`config.mk`:
```
export PLATFORM = asap7
export DESIGN_NAME = gf2m_ds_mul
export DESIGN_NICKNAME = d
export VERILOG_FILES = /design/src/rtl/gf2m_pkg.sv /design/src/rtl/gf2m_digit_step.sv /design/src/rtl/gf2m_ds_mul.sv
export SDC_FILE = /design/constraint.sdc
export NUM_CORES = 2
export LEC_CHECK = 0
export ABC_CLOCK_PERIOD_IN_PS = 1159
export BUFFER_PORTS_ARGS = -buffer_cell BUFx2_ASAP7_75t_R
export CAP_MARGIN = 20
export CELL_PAD_IN_SITES_DETAIL_PLACEMENT = 0
export CELL_PAD_IN_SITES_GLOBAL_PLACEMENT = 1
export CORE_ASPECT_RATIO = 1.5
export CORE_MARGIN = 1.2
export CORE_UTILIZATION = 40
export CORNER = WC
export CTS_CLUSTER_SIZE = 12
export DETAILED_ROUTE_END_ITERATION = 7
export PLACE_DENSITY_LB_ADDON = 0.1
export SYNTH_ARGS = -nofsm -noshare
export SYNTH_HDL_FRONTEND = slang
export SYNTH_SLANG_ARGS = --single-unit
export TNS_END_PERCENT = 1
```
`constraint.sdc`:
```
# times in ps, capacitances in fF
create_clock -name clk -period 1159 [get_ports clk]
set_clock_uncertainty 15 [all_clocks]
set_input_delay 115.9 -clock clk [delete_from_list [all_inputs] [get_ports clk]]
set_output_delay 115.9 -clock clk [all_outputs]
set_load 10 [all_outputs]
```
`src/rtl/gf2m_pkg.sv`:
```
// Shared types, curve constants and the one-bit shift-and-reduce helper
// used by the GF(2^m) digit-serial multiplier.
package gf2m_pkg;

  localparam int MAX_M = 571;

  localparam int SECT163K1_M = 163;
  localparam int SECT233K1_M = 233;
  localparam int SECT239K1_M = 239;
  localparam int SECT283K1_M = 283;
  localparam int SECT409K1_M = 409;
  localparam int SECT571K1_M = 571;
  localparam int DEFAULT_D   = 8;

  // Terms of f(x) below x^m, stored at the widest field size.
  localparam logic [MAX_M-1:0] SECT163K1_POLY = MAX_M'(8'hc9);
  localparam logic [MAX_M-1:0] SECT233K1_POLY = (MAX_M'(1) << 74) | MAX_M'(1);
  localparam logic [MAX_M-1:0] SECT239K1_POLY = (MAX_M'(1) << 158) | MAX_M'(1);
  localparam logic [MAX_M-1:0] SECT283K1_POLY = MAX_M'(13'h10a1);
  localparam logic [MAX_M-1:0] SECT409K1_POLY = (MAX_M'(1) << 87) | MAX_M'(1);
  localparam logic [MAX_M-1:0] SECT571K1_POLY = MAX_M'(11'h425);

  typedef enum logic [1:0] {
    IDLE = 2'd0,
    CALC = 2'd1,
    DONE = 2'd2
  } state_e;

  // v*x mod f for an m-bit field; bits at and above m stay zero.
  function automatic logic [MAX_M-1:0] mulx_mod(input logic [MAX_M-1:0] v,
                                                input logic [MAX_M-1:0] poly,
                                                input int m);
    logic [MAX_M-1:0] r;
    logic [9:0]       top;
    logic             carry;
    r     = '0;
    top   = 10'(m - 1);
    carry = v[top];
    for (int i = 1; i < MAX_M; i++) begin
      if (i < m) r[i] = v[i-1];
    end
    if (carry) r = r ^ poly;
    return r;
  endfunction

endpackage

```
`src/rtl/gf2m_digit_step.sv`:
```
// One Horner iteration: next_acc = acc*x^D + a*digit, both reduced mod f.
module gf2m_digit_step
  import gf2m_pkg::*;
#(
  parameter int             M    = 239,
  parameter int             D    = 8,
  parameter logic [M-1:0]   POLY = M'(SECT239K1_POLY)
) (
  input  logic [M-1:0] acc,
  input  logic [M-1:0] a,
  input  logic [D-1:0] digit,
  output logic [M-1:0] next_acc
);

  logic [MAX_M-1:0] poly_ext;
  logic [MAX_M-1:0] shifted;
  logic [MAX_M-1:0] term;
  logic [MAX_M-1:0] sum;

  always_comb begin
    poly_ext = MAX_M'(POLY);
    shifted  = MAX_M'(acc);
    term     = MAX_M'(a);
    sum      = '0;
    for (int i = 0; i < D; i++) begin
      shifted = mulx_mod(shifted, poly_ext, M);
    end
    // term walks a*x^i so each digit bit selects an already-reduced partial.
    for (int i = 0; i < D; i++) begin
      if (digit[i]) sum = sum ^ term;
      term = mulx_mod(term, poly_ext, M);
    end
    next_acc = M'(shifted ^ sum);
  end

endmodule

```
`src/rtl/gf2m_ds_mul.sv`:
```
// Digit-serial GF(2^M) multiplier, MSB digit first, start/done/clr handshake.
// Handshake: start is a request sampled only in IDLE; done is a one-cycle pulse with z valid; z holds afterwards.
module gf2m_ds_mul
  import gf2m_pkg::*;
#(
  parameter int           M    = 239,
  parameter int           D    = 8,
  parameter logic [M-1:0] POLY = M'(SECT239K1_POLY)
) (
  input  logic         clk,
  input  logic         rst_n,
  input  logic         clr,
  input  logic         start,
  input  logic [M-1:0] a,
  input  logic [M-1:0] b,
  output logic         busy,
  output logic         done,
  output logic [M-1:0] z,
  output state_e       dbg_state
);

  localparam int N  = (M + D - 1) / D;
  localparam int W  = N * D;
  localparam int CW = (N > 1) ? $clog2(N) : 1;

  state_e         state_q, state_d;
  logic [M-1:0]   acc_q, acc_d;
  logic [M-1:0]   a_q, a_d;
  logic [W-1:0]   b_q, b_d;
  logic [CW-1:0]  cnt_q, cnt_d;
  logic [M-1:0]   z_q, z_d;
  logic [M-1:0]   next_acc;
  logic [D-1:0]   digit;
  logic           last;

  // b is shifted left each iteration so the current digit is always on top.
  assign digit = b_q[W-1 -: D];
  assign last  = (cnt_q == CW'(N - 1));

  gf2m_digit_step #(
    .M    (M),
    .D    (D),
    .POLY (POLY)
  ) u_step (
    .acc      (acc_q),
    .a        (a_q),
    .digit    (digit),
    .next_acc (next_acc)
  );

  always_ff @(posedge clk or negedge rst_n) begin
    if (!rst_n) state_q <= IDLE;
    else        state_q <= state_d;
  end

  always_comb begin
    state_d = state_q;
    if (clr) begin
      state_d = IDLE;
    end else begin
      case (state_q)
        IDLE:    if (start) state_d = CALC;
        CALC:    if (last)  state_d = DONE;
        DONE:    state_d = IDLE;
        default: state_d = IDLE;
      endcase
    end
  end

  always_comb begin
    busy      = (state_q != IDLE);
    done      = (state_q == DONE);
    z         = z_q;
    dbg_state = state_q;
  end

  always_comb begin
    acc_d = acc_q;
    a_d   = a_q;
    b_d   = b_q;
    cnt_d = cnt_q;
    z_d   = z_q;
    if (clr) begin
      acc_d = '0;
      cnt_d = '0;
      z_d   = '0;
    end else begin
      case (state_q)
        IDLE: begin
          if (start) begin
            a_d   = a;
            b_d   = W'(b);
            acc_d = '0;
            cnt_d = '0;
          end
        end
        CALC: begin
          acc_d = next_acc;
          cnt_d = cnt_q + CW'(1);
          b_d   = b_q << D;
          if (last) z_d = next_acc;
        end
        default: ;
      endcase
    end
  end

  always_ff @(posedge clk or negedge rst_n) begin
    if (!rst_n) begin
      acc_q <= '0;
      a_q   <= '0;
      b_q   <= '0;
      cnt_q <= '0;
      z_q   <= '0;
    end else begin
      acc_q <= acc_d;
      a_q   <= a_d;
      b_q   <= b_d;
      cnt_q <= cnt_d;
      z_q   <= z_d;
    end
  end

endmodule
```
==> impl.org <==
** Run status
- The flow ran to the end, and the final reports show no timing, DRC or antenna violations.

** STA
- At the pin with the least slew margin, the transition time is ~270 ps.
- Fin worst setup slack :: 366 ps
- Slew Limit Fails :: 0
- Total negative slack for setup checks :: 0 ps
- Setup repair after global routing left no endpoint under its margin.
- Share of the cycle needed by the critical path after routing :: 68.5%
- Upper clock frequency limit :: 1260 MHz
- After layout, the minimum clock period comes to 793 ps.
- Setup violations remaining at the end of the flow were counted as 0.
- Measured against its own limit, the worst slew margin works out to 14.5%.
- The count of final hold-check violations came to 0.

** Pwr
- Internal power comes to 2860 µW.
- Sw power :: 2110 µW
- Share of power burned in combinational logic :: approximately three fifths
- In this run the static leakage power is 12.9 µW.
- Total power density per cell area :: between 3000 and 4000 nW/µm²
- Switching fraction of total power :: 42.4%
- IR analysis of the VDD net gives a maximum drop of between 0.002 and 0.003 V.
- Per report_power, the clock group accounts for 18.8% of the total.
- Power comes to 4990 µW.
- Sequential cells account for 22.1% of the total power.

** Global routing
- The first global-routing pass estimated 42.9 mm of wire.
- Maximum number of pins on one net before global-route repair :: 97
- Vias in the first global route :: 65600
- Overflow after GRT :: 0
- Overall track demand over capacity in global routing :: 11.2%

** Layout
- The repair_antennas step left the layout with diodes totalling 0.
- Net count of the finished layout :: 9863
- The count of cells in the finished layout, fillers not included, comes to 9985.
- Relative to the synthesized area, the layout overhead comes to 13.3%.
- Share of cells above drive strength 1 :: 31.5%

** Logic synthesis
- Primary FF master, synth :: DFFASRHQNx1_ASAP7_75t_R
- List of most frequent post-synthesis cells :: 1654 x NOR2x1_ASAP7_75t_R, 1375 x XNOR2x1_ASAP7_75t_R, 964 x DFFASRHQNx1_ASAP7_75t_R
- After synthesis, flip-flops and latches occupy 32.2% of the total area.
- The synthesized design devotes to its leading area cell type approximately a third of total area.
- Synthesis handed over a netlist of roughly 7500 instances.
- After synthesis, the share of flip-flops with an asynchronous set or reset is 100%.
- Number of distinct library cells after synthesis :: 29
- Each instance of the synthesized netlist takes up on average 0.152 µm².
- Cell area after synthesis :: around 1100 µm²
- Yosys instantiated no cell more often than NOR2x1_ASAP7_75t_R.
- Biggest area consumer among synthesized cells :: DFFASRHQNx1_ASAP7_75t_R
- Synthesis inferred 964 register bits.
- Most area-consuming cells after synthesis :: DFFASRHQNx1_ASAP7_75t_R 32%, XNOR2x1_ASAP7_75t_R 21%, NOR2x1_ASAP7_75t_R 13%
- Number of warnings printed during yosys synthesis :: 1

** Placement
- Once placement completed, the tool counted placed cells totaling just over 9000.
- At the placement stage, the worst setup path has a slack of 401 ps.
- Placer's final routability congestion estimate :: between 0.5 and 0.6
- During placement, the flow inserted port buffers numbering 724.
- Detailed placement ended at an HPWL of 20.7 mm.

** Setup path
- Data required time of the critical path :: ~1200 ps
- The critical path is of the reg -> reg type.
- STA classifies the critical path endpoint as a flop.
- Signal arrival time at the worst endpoint :: 879 ps
- Critical Path Source Type :: flop
- In this run the worst path has a maximum fanout of 76.

** Detailed routing
- The detailed router finished its first iteration with about 1200 violations.
- The pre-antenna-repair detailed-routing pass consisted of 5 iterations.
- After detailed routing, the number of remaining DRC violations is 0.
- Antenna viol nets, final :: 0
- Average wire per cell in the routed design :: 2.93 µm
- After detailed routing, the number of vias per cell comes to 7.12.
- Total detailed-routing wirelength :: 29.3 mm
- The routed layout has 71100 vias.

** Run
- Count of maximum capacitance violations :: 0

** Floorplan
- Die Outline Area :: 3100 µm²
- The floorplan step set the die height to between 60 and 70 µm.
- Ports :: 725
- The floorplan has 240 rows.
- The die is 45.9 µm wide.
- Core Region :: 2810 µm²
- Initial standard-cell utilization of the core :: between 40% and 50%

** CTS
- CTS built an H-tree with a depth of 3.
- Register clock-pin slew on the reported worst setup and hold paths :: about 19 ps
- Counting along the longest clock path gives a buffer depth of 3.
- The tree is rooted in a BUFx16f_ASAP7_75t_R.
- TritonCTS buffer count :: 90
- The clock reaches the later pin of the worst-skew pair after 146 ps.
- TritonCTS built the clock tree.
- Total clock sinks :: 964

** Min path
- The worst hold path belongs to the class in -> reg.
-- layout by cell type (no fill, tap or decap), types with 27 or more instances in the layout --
cell and count:
OAI22x1_ASAP7_75t_R 479, BUFx24_ASAP7_75t_R 92, NOR2x1_ASAP7_75t_R 1654, OR2x2_ASAP7_75t_R 474, NAND2x1_ASAP7_75t_R 235, INVx1_ASAP7_75t_R 252
OA211x2_ASAP7_75t_R 231, AO21x1_ASAP7_75t_R 251, BUFx2_ASAP7_75t_R 1461, XNOR2x2_ASAP7_75t_R 545, BUFx6f_ASAP7_75t_R 27, XNOR2x1_ASAP7_75t_R 1375
BUFx5_ASAP7_75t_R 52, TIEHIx1_ASAP7_75t_R 964, AOI21x1_ASAP7_75t_R 232, DFFASRHQNx1_ASAP7_75t_R 964
-- power by group through the flow --
stage          Combinational, µW  Sequential [µW]  Clock (µW)
3_5_place_dp                2930             1120           0
6_report                    2950             1100         936
3_3_place_gp                2920             1120           0
5_1_grt                     3080             1120         978
2_1_floorplan               2810              920           0
4_1_cts                     2970             1110         951
-- critical path: stages (launching register included) --
cell                     delay (ps)
DFFASRHQNx1_ASAP7_75t_R         139
NAND2x2_ASAP7_75t_R             131
BUFx5_ASAP7_75t_R               134
BUFx5_ASAP7_75t_R               136
NAND2x1_ASAP7_75t_R              29
OA211x2_ASAP7_75t_R              69
AOI21x1_ASAP7_75t_R              22
-- cell families after synthesis --
kind of cell / synth area share [%]
simple gates: 18.7
compound gates: 12.9
other cells: 0.00386
flops: 32.2
buf+inv: 7.07
xor+xnor: 29.0
-- registers in the layout, summed over array words and instances (netlist names) --
name / cells
b_q: 240
a_q: 239
acc_q: 239
z: 239
cnt_q: 5
dbg_state: 2
-- routing by layer --
layer	vias to the layer above	part of all wire (%)	routed length [µm]	global-route usage (%)
M1	24100	-	-	-
M3	3748	51	14900	23.3
M5	0	1.9	559	1.44
M2	42800	38	11200	26.6
M6	0	0	0	0
M7	-	0	0	0
M4	413	9.0	2640	2.96
-- metrics by stage --
stage                     hold WS, ps  cell area [µm²]  util [%]
after floorplan                  64.1             1180         -
after global placement           67.0             1190      42.4
after detailed placement         67.7             1190      42.4
after CTS                      0.0102             1280      45.7
after global routing             12.0             1290      45.7
final                            25.3             1290      45.7
-- final timing paths --
kind,slack [ps],cells after the start,end,from
hold / removal,25,3,a_q[73],a[73]
min in group asynchronous,35,3,b_q[168],rst_n
max in group asynchronous,779,4,z[170],rst_n
setup / recovery,366,6,b_q[173],dbg_state[1]
setup reg to reg,366,6,b_q[173],dbg_state[1]
hold reg to reg,67,1,b_q[167],b_q[167]
-- layout make-up --
cell class | instances | area, µm²
Fill cell | 14500 | 1530
Tap cell | 601 | 17.5
Timing Repair Buffer | 1568 | 119
Clock buffer | 92 | 40.1
Tie cell | 964 | 42.2
Sequential cell | 964 | 365
Clock inverter | 3 | 0.846
Inverter | 254 | 11.2
Multi-Input combinational cell | 5539 | 688
-- timing repair --
item | in CTS | in global routing
hold buffers | 678 | 0
hold endpoints to repair | 487 | 0
setup buffers | 0 | 0
Note: power is estimated with default switching activity, not from simulation.
